--- src/rtl/dlfloat16_round_arb.sv ---
// Arbitrates NREQ requesters onto one registered DLFloat16 rounding unit, one op in flight.
// Optional build macro DLF_RND_ARB_FIXED_PRIO_EN: lowest valid index always wins (no round-robin state).
module dlfloat16_round_arb #(
    parameter int NREQ = 3,
    parameter int CNTW = 16
) (
    input  logic              clk,
    input  logic              rst_n,
    input  logic [NREQ-1:0]   req_valid,
    output logic [NREQ-1:0]   req_ready,
    input  logic [NREQ*20-1:0] req_data,
    input  logic [NREQ*3-1:0] req_rm,
    output logic [19:0]       rnd_in,
    output logic [2:0]        rnd_rm,
    input  logic [31:0]       rnd_out,
    output logic              rsp_valid,
    input  logic              rsp_ready,
    output logic [15:0]       rsp_data,
    output logic [2:0]        rsp_id,
    output logic              rsp_inv_rm,
    output logic              busy,
    output logic [CNTW-1:0]   op_cnt
);

    // state | meaning
    // IDLE  | arbitrating, req_ready carries the one-hot winner
    // ISSUE | op registers drive the rounding unit, which registers on exit
    // WAIT  | rounding result appears on rnd_out, captured on exit
    // RESP  | response held until rsp_ready
    typedef enum logic [1:0] {S_IDLE, S_ISSUE, S_WAIT, S_RESP} state_e;

    state_e          state_q;
    logic [19:0]     op_data_q;
    logic [2:0]      op_rm_q;
    logic            op_inv_q;
    logic [2:0]      op_id_q;
    logic [15:0]     rsp_data_q;
    logic [CNTW-1:0] op_cnt_q;

    logic [NREQ-1:0] grant;
    logic            win_found;
    logic [2:0]      win_id;
    logic [19:0]     win_data;
    logic [2:0]      win_rm;

`ifdef DLF_RND_ARB_FIXED_PRIO_EN
    always_comb begin
        grant     = '0;
        win_found = 1'b0;
        win_id    = '0;
        win_data  = '0;
        win_rm    = '0;
        for (int i = 0; i < NREQ; i++) begin
            if (!win_found && req_valid[i]) begin
                grant[i]  = 1'b1;
                win_found = 1'b1;
                win_id    = 3'(i);
                win_data  = req_data[i*20 +: 20];
                win_rm    = req_rm[i*3 +: 3];
            end
        end
    end
`else
    logic [2:0] last_grant_q;

    // Two passes: indices above last_grant first, then wrap around to the rest.
    always_comb begin
        grant     = '0;
        win_found = 1'b0;
        win_id    = '0;
        win_data  = '0;
        win_rm    = '0;
        for (int i = 0; i < NREQ; i++) begin
            if (!win_found && req_valid[i] && (3'(i) > last_grant_q)) begin
                grant[i]  = 1'b1;
                win_found = 1'b1;
                win_id    = 3'(i);
                win_data  = req_data[i*20 +: 20];
                win_rm    = req_rm[i*3 +: 3];
            end
        end
        for (int i = 0; i < NREQ; i++) begin
            if (!win_found && req_valid[i] && (3'(i) <= last_grant_q)) begin
                grant[i]  = 1'b1;
                win_found = 1'b1;
                win_id    = 3'(i);
                win_data  = req_data[i*20 +: 20];
                win_rm    = req_rm[i*3 +: 3];
            end
        end
    end
`endif

    always_ff @(posedge clk or negedge rst_n) begin
        if (!rst_n) begin
            state_q    <= S_IDLE;
            op_data_q  <= '0;
            op_rm_q    <= '0;
            op_inv_q   <= 1'b0;
            op_id_q    <= '0;
            rsp_data_q <= '0;
            op_cnt_q   <= '0;
`ifndef DLF_RND_ARB_FIXED_PRIO_EN
            last_grant_q <= 3'(NREQ - 1);
`endif
        end else begin
            case (state_q)
                S_IDLE: begin
                    if (win_found) begin
                        op_data_q <= win_data;
                        op_inv_q  <= (win_rm > 3'b011);
                        op_rm_q   <= (win_rm > 3'b011) ? 3'b000 : win_rm;
                        op_id_q   <= win_id;
`ifndef DLF_RND_ARB_FIXED_PRIO_EN
                        last_grant_q <= win_id;
`endif
                        state_q   <= S_ISSUE;
                    end
                end
                S_ISSUE: state_q <= S_WAIT;
                S_WAIT: begin
                    rsp_data_q <= rnd_out[15:0];
                    state_q    <= S_RESP;
                end
                S_RESP: begin
                    if (rsp_ready) begin
                        op_cnt_q <= op_cnt_q + CNTW'(1);
                        state_q  <= S_IDLE;
                    end
                end
                default: state_q <= S_IDLE;
            endcase
        end
    end

    // Grant is combinational from req_valid but must stay quiet while reset is held.
    assign req_ready  = (rst_n && state_q == S_IDLE) ? grant : '0;
    assign rnd_in     = op_data_q;
    assign rnd_rm     = op_rm_q;
    assign rsp_valid  = (state_q == S_RESP);
    assign rsp_data   = rsp_data_q;
    assign rsp_id     = op_id_q;
    assign rsp_inv_rm = op_inv_q;
    assign busy       = (state_q != S_IDLE);
    assign op_cnt     = op_cnt_q;

    logic unused_rnd_hi;
    assign unused_rnd_hi = ^rnd_out[31:16];

endmodule

--- config.mk ---
export PLATFORM = ihp-sg13g2
export DESIGN_NAME = dlfloat16_round_arb
export DESIGN_NICKNAME = d
export VERILOG_FILES = /design/src/rtl/dlfloat16_round_arb.sv
export SDC_FILE = /design/constraint.sdc
export NUM_CORES = 1
export LEC_CHECK = 0
export ABC_AREA = 1
export BUFFER_PORTS_ARGS = -buffer_cell sg13g2_buf_2
export CORE_UTILIZATION = 50
export CTS_CLUSTER_SIZE = 7
export DETAILED_ROUTE_END_ITERATION = 8
export PLACE_DENSITY = 0.92
export SLEW_MARGIN = 20
export SYNTH_ARGS = -nofsm -noshare
export SYNTH_HDL_FRONTEND = slang
export SYNTH_SLANG_ARGS = --single-unit
--- constraint.sdc ---
create_clock -name clk -period 2.65 [get_ports clk]
set_input_delay 0.3975 -clock clk [delete_from_list [all_inputs] [get_ports clk]]
set_output_delay 0.3975 -clock clk [all_outputs]
set_load 0.02 [all_outputs]
**After elaboration in Yosys (flattened, before gate mapping)**

Cells that the tools add are included.

- Flip-flop bits (word level): 64
- Bits in latches: 0
- Memory bits (writable): 0
- Memory bits (read-only): 0
- Bits of input ports: 107
- Output and inout bits: 64
- Logic and storage cells: 66
- Memories: 0

- Add/sub/neg operators: 1
- Multiply operators: 0
- Div/mod/pow operators: 0
- Order comparisons: 5
- Equality and inequality tests: 5
- Shifts and indexed selects: 0
- Multiplexer cells: 29
- Bitwise operators: 0
- Reductions and logical operators: 18

Operators by type and width:

| cell | count |
|---|---|
| $mux W20 | 5 |
| $mux W3 | 10 |
| $add A16 B1 Y16 const B | 1 |
| $mux W1 | 10 |
| $logic_and A1 B1 Y1 | 9 |
| $pmux W2 S4 | 1 |
| $mux W2 | 3 |
| $reduce_and A2 Y1 | 3 |
| $eq A2 B2 Y1 const B | 2 |
| $logic_not A1 Y1 | 4 |
| $gt A1 B3 Y1 const A | 1 |
| $gt A2 B3 Y1 const A | 1 |
| $gt A3 B2 Y1 const B | 1 |
| $le A1 B3 Y1 const A | 1 |
| $le A2 B3 Y1 const A | 1 |
| $eq A2 B1 Y1 const B | 1 |
| $logic_not A2 Y1 | 1 |
| $ne A2 B1 Y1 const B | 1 |
| $ne A2 B2 Y1 const B | 1 |
| $reduce_bool A2 Y1 | 1 |

**Depth between registers and ports, before layout**

Gate-level depths: netlist (run 1).

- Depth after elaboration: 20
- Mapped depth: 11
- Mapped depth without buffers: 10

**Worst setup path after synthesis (run 1)**

OpenSTA, ideal clock, no wires.

- Path type: input -> output
- From: input port req_valid[1]
- To: output port req_ready[1]
- Data arrival time: 1.093 ns
- Data required time: 2.253 ns
- Setup slack: 1.159 ns
- Stages: 7
- Path buffers: 2
- Cells stage by stage: nand3b_1 -> nand3_1 -> o21ai_1 -> buf_1 -> buf_2 -> inv_1 -> nor2_1

- Word-level cells in the longest chain between the ends: 14

RTL lines:

| element | line | RTL |
|---|---|---|
| start: declaration | 9 | `input logic [NREQ-1:0] req_valid,` |
| $logic_and A1 B1 Y1 | 74 | `if (!win_found && req_valid[i] && (3'(i) > last_grant_q)) begin` |
| $mux W1 | 74 |  |
| $logic_not A1 Y1 | 74 |  |
| $logic_and A1 B1 Y1 (2 in a row) | 74 |  |
| $mux W1 | 74 |  |
| $logic_not A1 Y1 | 83 | `if (!win_found && req_valid[i] && (3'(i) <= last_grant_q)) begin` |
| $logic_and A1 B1 Y1 | 83 |  |
| $mux W1 | 83 |  |
| $logic_not A1 Y1 | 83 |  |
| $logic_and A1 B1 Y1 (2 in a row) | 83 |  |
| $mux W1 (*) | 83 |  |
| $mux W3 (*) | 137 | `assign req_ready = (rst_n && state_q == S_IDLE) ? grant : '0;` |
| end: declaration | 10 | `output logic [NREQ-1:0] req_ready,` |

Every way passes the cells marked *; elsewhere a longest branch is shown, timed or not.

**Final worst setup path (run 1)**

- From: register last_grant_q[0]
- To: output port req_ready[1]

- Word-level cells in the longest chain between the ends: 15
- Elaborated cells between the ends (all ways): 17
- Those cells by class: 3 x order compare; 5 x mux; 9 x reduce/logical

RTL lines:

| element | line | RTL |
|---|---|---|
| start: declaration | 64 | `logic [2:0] last_grant_q;` |
| start signal: assignment | 104 | `last_grant_q <= 3'(NREQ - 1);` |
| start signal: assignment | 115 | `last_grant_q <= win_id;` |
| $gt A1 B3 Y1 | 74 |  |
| $logic_and A1 B1 Y1 | 74 |  |
| $mux W1 | 74 |  |
| $logic_not A1 Y1 | 74 |  |
| $logic_and A1 B1 Y1 (2 in a row) | 74 |  |
| $mux W1 | 74 |  |
| $logic_not A1 Y1 | 83 |  |
| $logic_and A1 B1 Y1 | 83 |  |
| $mux W1 | 83 |  |
| $logic_not A1 Y1 | 83 |  |
| $logic_and A1 B1 Y1 (2 in a row) | 83 |  |
| $mux W1 (*) | 83 |  |
| $mux W3 (*) | 137 |  |

Marks and branches as above.

==> results.yml, run 1 <==
placement:
  numPortBuffers: 152
  placed_cells: 441
  routabilityCongestion: 0.572
  hpwl_um: 10400
  placed_area_sq_um: 6550
synthesis:
  syn_inst: 278
  synthTopCellsByArea: "dfrbpq_1 57%, mux2_1 5.7%, nand2_1 5.3%"
  synth_seq_cells: 60
  ys.warnings.count: 1
  synth_ff_type: "dfrbpq_1"
  avgSynthCellArea_sq_um: 18.4
  synthesis.area_sq_um: 5110
  synth_top_cell_by_area: "dfrbpq_1"
  yosysSeqAreaShare: 0.575
  yosys.area.top_type_share: 0.575
  ys_types: 28
final_layout:
  seqCellArea_sq_um: 2940
  nets: 567
  diodes: 0
  multi_input_area_sq_um: 1900
  mostFrequentLayoutCells: "152 x buf_2, 60 x dfrbpq_1, 37 x nand2_1, 26 x buf_1, 25 x inv_1"
  area_growth_pct: 36.1
  final_cells: 462
  final_common_cell: "buf_2"
  drive_above_1_share: 0.390
  fillerInstances: 460
  final_area_sq_um: 6960
sta:
  period_needed_ps: 1810
  slew_headroom: 0.851
  fmaxAchievable_mhz: 554
  rsz0062_at_grt: "false"
  hold_viol_final: 0
  fin_skew_ps: 2.07
  fin_tns_setup_ps: 0
  fin_crit_sh: 0.681
  tightestPinTransition_ps: 375
  setup_viol: 0
  drv_fanout: 1
  drv_slew: 0
global_route:
  grt_pass1_wl_um: 18300
  grt.total_usage: 0.0925
  antenna_found_initial: 0
  grt_max_degree: 17
  grt_pass1_vias: 2635
  grt_overflow: 0
die:
  io-pin-count: 171
  nWellTaps: 0
  core_sq_um: 9910
  initial_core_util: 0.516
  die_w_um: 136
  die_height_um: 136
  rows: 26
  die-area_sq_um: 18500
setup_path:
  cp.required_ps: 2250
  slowest_stage: "o21ai_1"
  cp-end-kind: "output port"
  start_kind: "flip-flop"
  slowest_delay_ps: 340
  cp_max_fo: 7
  cp.arrival_ps: 1410
  worstSetupPathType: "reg2out"
  path_cells: "nand3b_1 -> nand3_1 -> o21ai_1 -> inv_1 -> nor2_1 -> buf_2"
run:
  drv_cap: 0
cts:
  clk_latency_ps: 330
  clk_pin_slew_worst_paths_ps: 30
  cts-root-buf: "buf_4"
  cts_tree: "done"
  cts.sinks: 60
  htreeDepth: 4
  hold_buffers: 0
  clockBufferDepth: 2
  post-cts-setup-buffers: 0
  cts-resized-gates: 0
  cts_buffers: 17
detailed_routing:
  wire_per_inst_um: 27.2
  first_pass_iters: 4
  drt-vias-per-instance: 5.55
  wl_um: 12600
  drt_iter0_markers: 139
  drc: 0
  ant_nets: 0
  vias: 2565
worst_hold_path:
  hold_class: "in2reg"
power:
  max-vdd-ir-drop_mv: 5.13
  pwr_density_cell_nw_per_um2: 525
  finalPower_mw: 3.65
  p_leak_nw: 235
outcome:
  status: "finished with violations"
  failed_checks: "fanout limit"
layer usage:
layer	global-route usage	part of all wire	up-vias	routed length, um
Metal1	-	-	1354	-
Metal2	0.255	0.58	1148	7330
Metal3	0.130	0.39	61	4940
Metal4	0	0.022	2	282
Metal5	0	0	-	0
critical path, delay by kind of cell (launching register included):
kind            cells  cell delay [ps]
compound gates      1              340
simple gates        3              300
buf+inv             2              240
flops               1              200
kinds of logic after synthesis:
group                  count (synthesis)  share of synthesized area
flip-flops                            60                      0.575
AO/OA/AOI/OAI                         68                      0.144
multiplexers                          16                     0.0568
AND/OR/NAND/NOR                       81                      0.133
XOR/XNOR                              13                     0.0369
buffers and inverters                 39                     0.0529
other                                  1                    0.00142
synthesized netlist by cell type (3+ instances only):
| library cell | count |
|---|---|
| inv_1 | 21 |
| dfrbpq_1 | 60 |
| o21ai_1 | 13 |
| a21oi_1 | 18 |
| buf_2 | 10 |
| nor2_1 | 11 |
| a22oi_1 | 16 |
| nand2b_1 | 3 |
| nand2_1 | 37 |
| xor2_1 | 4 |
| xnor2_1 | 9 |
| nor2b_1 | 9 |
| nand3_1 | 8 |
| a21o_1 | 13 |
| buf_1 | 5 |
| nand2_2 | 3 |
| mux2_1 | 16 |
| a221oi_1 | 7 |
final timing paths:
kind                                endpoint  slack, ps             from  depth (start not counted)
worst max-delay path            req_ready[1]        840  last_grant_q[0]                          6
worst min-delay path              state_q[0]        220        rsp_ready                          2
worst max register to register    rnd_in[11]       1010  last_grant_q[0]                          8
worst min register to register    op_cnt[15]        280       op_cnt[15]                          1
max in group asynchronous         rnd_in[12]       1420            rst_n                          5
min in group asynchronous          op_cnt[7]        280            rst_n                          1
layout make-up:
cell class	instances	area share
clock inverter	4	0.00313
multi-input combinational	178	0.273
inverter	23	0.0185
sequential	60	0.422
timing repair buffer	178	0.225
clock buffer	17	0.0563
tie	2	0.00208
state kept, by name (all words and copies together), names as in the netlist:
| signal | cells |
|---|---|
| last_grant_q | 2 |
| op_cnt | 16 |
| rnd_in | 20 |
| rnd_rm | 2 |
| rsp_data | 16 |
| rsp_id | 1 |
| rsp_inv_rm | 1 |
| state_q | 2 |
per-stage QoR:
step | worst slack (ps) | util | hold WS (ps)
global route | 682 | 0.703 | 197
global placement | 919 | 0.661 | 270
floorplan | 1160 | - | 274
CTS | 845 | 0.703 | 209
finish | 845 | 0.703 | 224
detailed placement | 812 | 0.661 | 273
where the power goes:
part	internal, mW	switching (mW)
Clock	0.458	0.254
Combinational	0.482	0.628
Sequential	1.70	0.129
Power figures use the tool's default switching activity.
==> inputs of run 2 (changes only) <==
CORE_UTILIZATION = 42   (was 50)
PLACE_DENSITY = 0.82   (was 0.92)
clock period = 1.6 ns   (was 2.65 ns; I/O delays follow)
==> results.yml, run 2 (synthesized netlist as in run 1, its figures left out) <==
detailed_routing:
  drc: 0
  wl_um: 12400
  first_pass_iters: 4
  ant_nets: 0
  wire_per_inst_um: 26.3
  vias: 2549
  drt_iter0_markers: 131
  drt-vias-per-instance: 5.43
cts:
  cts.sinks: 60
  clk_pin_slew_worst_paths_ps: 30
  cts_buffers: 17
  hold_buffers: 0
  cts_tree: "done"
  htreeDepth: 4
  cts-root-buf: "buf_4"
  clockBufferDepth: 2
  clk_latency_ps: 330
power:
  power_frac_seq: 0.500
  p_leak_nw: 332
  p_sw_mw: 1.66
  max-vdd-ir-drop_mv: 7.88
  power.share.clock: 0.194
  p_comb_frac: 0.306
  pwr_density_cell_nw_per_um2: 863
  intPower_mw: 4.40
  swShare: 0.274
run:
  drv_cap: 0
final_layout:
  diodes: 0
  multi_input_area_sq_um: 1900
  drive_above_1_share: 0.394
  nets: 574
  post-route-util: 0.604
  seqCellArea_sq_um: 2940
  area_growth_pct: 37.3
  final_cells: 469
  largest_register_ffs: 20
  final_common_cell: "buf_2"
  fillerInstances: 633
  mostFrequentLayoutCells: "156 x buf_2, 60 x dfrbpq_1, 36 x nand2_1, 29 x buf_1, 25 x inv_1"
setup_path:
  path_cells: "nand3b_1 -> nand3_1 -> o21ai_1 -> buf_2 -> inv_1 -> nor2_1 -> buf_2"
  slowest_stage: "dfrbpq_1"
  crit_end: "req_ready[1]"
  r2r_setup_slack_ps: 180
  cp.arrival_ps: 1260
  cp.required_ps: 1360
  slowest_delay_ps: 200
  reg2reg_depth: 9
  worstReg2RegEnd: "rnd_in[17]"
  start_kind: "flip-flop"
  crit_top_cell: "buf_2"
  rr_startpoint: "last_grant_q[0]"
  cp-end-kind: "output port"
  worstSetupPathType: "reg2out"
  cp_max_fo: 5
  startpoint: "last_grant_q[0]"
die:
  io-pin-count: 171
  die-area_sq_um: 21100
  core_sq_um: 11600
  initial_core_util: 0.440
  nWellTaps: 0
  die_w_um: 145
  rows: 28
  die_height_um: 145
sta:
  setup_viol: 0
  fmaxAchievable_mhz: 665
  drv_slew: 0
  hold_viol_final: 0
  fin_tns_setup_ps: 0
  slew_headroom: 0.910
  worst_slack_ps: 95.9
  fin_skew_ps: 2.61
  period_needed_ps: 1500
  drv_fanout: 1
  tightestPinTransition_ps: 226
  fin_crit_sh: 0.940
  rsz0062_at_grt: "true"
  holdWs_ps: 62.7
placement:
  dp_slack_ps: 65.1
  hpwl_um: 10300
  routabilityCongestion: 0.570
  numPortBuffers: 152
  placed_cells: 446
global_route:
  grt_max_degree: 17
  grt.total_usage: 0.0809
  antenna_found_initial: 0
  grt_pass1_vias: 2686
  grt_pass1_wl_um: 18700
  grt_overflow: 0
outcome:
  status: "finished with violations"
  failed_checks: "fanout limit"
worst_hold_path:
  hold_start: "rsp_ready"
  hold_class: "in2reg"
## run 2: cell count changes in the layout (fill, tap and decap cells not counted), sizes merged
cell  before  now
buf      195  202
## run 2: per-stage QoR
stage	total power, mW	instance area (sq um)
floorplan	4.14	5120
finish	6.06	7020
detailed placement	4.92	6590
CTS	6.11	7010
global route	6.39	7020
global placement	4.84	6590
## run 2: layout make-up
type,instances,area share
Clock buffer,17,0.0558
Clock inverter,4,0.00310
Inverter,23,0.0183
Multi-Input combinational cell,178,0.271
Sequential cell,60,0.418
Tie cell,2,0.00207
Timing Repair Buffer,185,0.231
## run 2: worst min path at each step
stage,end,slack (ps),cells past startpoint
after floorplan,last_grant_q[0],270,2
after global placement,op_cnt[15],270,1
after detailed placement,rsp_inv_rm,280,2
after CTS,state_q[0],50,2
after global routing,state_q[0],40,2
final,state_q[0],60,2
## run 2: layer usage
metal	track usage	wire [um]	up-vias
Metal1	-	-	1378
Metal2	0.213	6900	1122
Metal3	0.122	5150	47
Metal4	0	295	2
Metal5	0	3	-
## run 2: power by group through the flow
| stage | registers [mW] | clock network, mW | logic [mW] |
|---|---|---|---|
| 6_report | 3.03 | 1.17 | 1.86 |
| 5_1_grt | 3.08 | 1.27 | 2.04 |
| 4_1_cts | 3.04 | 1.20 | 1.87 |
| 3_5_place_dp | 3.05 | 0 | 1.87 |
| 3_3_place_gp | 3.03 | 0 | 1.81 |
| 2_1_floorplan | 3.31 | 0 | 0.829 |
## run 2: what timing repair did
item | CTS | global route
gates resized for setup | 1 | 1
setup buffers | 0 | 2
pin swaps | 0 | 0
endpoints found under the setup margin | 1 | 6
## run 2: critical path, delay by kind of cell (launching register included)
family                 cells  cell delay [ps]
DFF                        1              200
AOI/OAI and AO/OA          1              130
buffers and inverters      3              310
and+or+nand+nor            3              300
==> inputs of run 3 (changes only) <==
CORE_UTILIZATION = 40   (was 42)
PLACE_DENSITY = 0.86   (was 0.82)
==> results.yml, run 3 (synthesized netlist as in run 1, its figures left out) <==
detailed_routing:
  vias: 2614
  wire_per_inst_um: 27.2
  wl_um: 12800
  first_pass_iters: 6
  drc: 0
  drt-vias-per-instance: 5.54
  drt_iter0_markers: 153
  ant_nets: 0
power:
  p_sw_mw: 1.68
  finalPower_mw: 6.12
  intPower_mw: 4.44
  p_comb_frac: 0.313
  max-vdd-ir-drop_mv: 13.9
  power_frac_seq: 0.496
  p_leak_nw: 378
  pwr_density_cell_nw_per_um2: 864
  power.share.clock: 0.191
  swShare: 0.275
die:
  rows: 29
  die_w_um: 148
  nWellTaps: 0
  io-pin-count: 171
  die_height_um: 148
  core_sq_um: 12400
  initial_core_util: 0.414
  die-area_sq_um: 21900
sta:
  hold_viol_final: 0
  slew_headroom: 0.909
  fin_skew_ps: 3.37
  period_needed_ps: 1490
  setup_viol: 0
  holdWs_ps: 74.6
  drv_slew: 0
  tightestPinTransition_ps: 228
  worst_slack_ps: 114
  fin_crit_sh: 0.929
  fmaxAchievable_mhz: 673
  drv_fanout: 1
cts:
  cts.sinks: 60
  cts_buffers: 17
  clk_pin_slew_worst_paths_ps: 30
  cts_tree: "done"
  cts-root-buf: "buf_4"
  clockBufferDepth: 2
  clk_latency_ps: 320
  htreeDepth: 4
final_layout:
  area_growth_pct: 38.5
  nets: 577
  diodes: 0
  largest_register_ffs: 20
  drive_above_1_share: 0.396
  post-route-util: 0.573
  mostFrequentLayoutCells: "154 x buf_2, 60 x dfrbpq_1, 36 x nand2_1, 31 x buf_1, 25 x inv_1"
  final_common_cell: "buf_2"
global_route:
  grt_pass1_vias: 2708
  grt_overflow: 0
  grt_pass1_wl_um: 18700
  antenna_found_initial: 0
  grt.total_usage: 0.0778
  grt_max_degree: 17
setup_path:
  cp.required_ps: 1810
  r2r_setup_slack_ps: 110
  cp.arrival_ps: 1690
  startpoint: "last_grant_q[0]"
  start_kind: "flip-flop"
  crit_end: "rnd_in[5]"
  rr_startpoint: "last_grant_q[0]"
  reg2reg_depth: 10
  worstSetupPathType: "reg2reg"
  cp_max_fo: 8
  cp-end-kind: "flip-flop"
  worstReg2RegEnd: "rnd_in[5]"
outcome:
  failed_checks: "fanout limit"
  status: "finished with violations"
placement:
  numPortBuffers: 152
  routabilityCongestion: 0.552
  hpwl_um: 10700
  dp_slack_ps: 125
worst_hold_path:
  hold_class: "in2reg"
  hold_start: "rsp_ready"
run:
  drv_cap: 0
run 3: changes by cell type in the layout (fill, tap and decap cells not counted), sizes merged:
cell,change
buf,+3
run 3: power by group through the flow:
stage                     clock (mW)  combinational (mW)  sequential, mW
after floorplan                    0               0.829            3.31
after global placement             0                1.86            3.02
after detailed placement           0                1.91            3.05
after CTS                       1.19                1.92            3.04
after global routing            1.26                2.07            3.09
final                           1.17                1.92            3.03
run 3: area by class of cell:
class / count / area, sq um
Clock buffer: 17 / 392
Clock inverter: 4 / 21.8
Fill cell: 692 / 5280
Inverter: 23 / 129
Multi-Input combinational cell: 178 / 1910
Sequential cell: 60 / 2940
Tie cell: 2 / 14.5
Timing Repair Buffer: 188 / 1680
run 3: critical path, cell delays in order, from the launching register on:
cell and delay, ps:
dfrbpq_1 200, nand3b_1 90, nand3_1 110, buf_1 100, o21ai_1 90, buf_4 110
buf_1 160, buf_1 210, a22oi_1 100, a21oi_1 100, a21o_1 90
run 3: what timing repair did:
action                                  4_1_cts  5_1_grt
pin swaps                                     0        1
hold endpoints to repair                      0        0
endpoints found under the setup margin        1        2
setup buffers                                 0        3
resized for setup                             1        3
hold buffers                                  0        0
run 3: through the flow:
step / std cells / cell area [sq um] / TNS [ps]
detailed placement: 448 / 6640 / 0
CTS: 469 / 7050 / 0
global placement: 448 / 6640 / 0
floorplan: 279 / 5120 / 0
global route: 472 / 7090 / -3.74
finish: 472 / 7090 / 0
run 3: worst min path at each step:
stage | end | slack [ps] | cells after the start
2_1_floorplan | last_grant_q[0] | 270 | 2
3_3_place_gp | op_cnt[15] | 270 | 1
3_5_place_dp | rsp_inv_rm | 280 | 2
4_1_cts | state_q[0] | 70 | 2
5_1_grt | state_q[0] | 50 | 2
6_report | state_q[0] | 70 | 2
run 3: per-layer routing:
layer   track usage  vias to the layer above  wire (um)
Metal4            0                        0        178
Metal5            0                        -          0
Metal3        0.114                       38       5230
Metal1            -                     1376          -
Metal2        0.208                     1200       7410
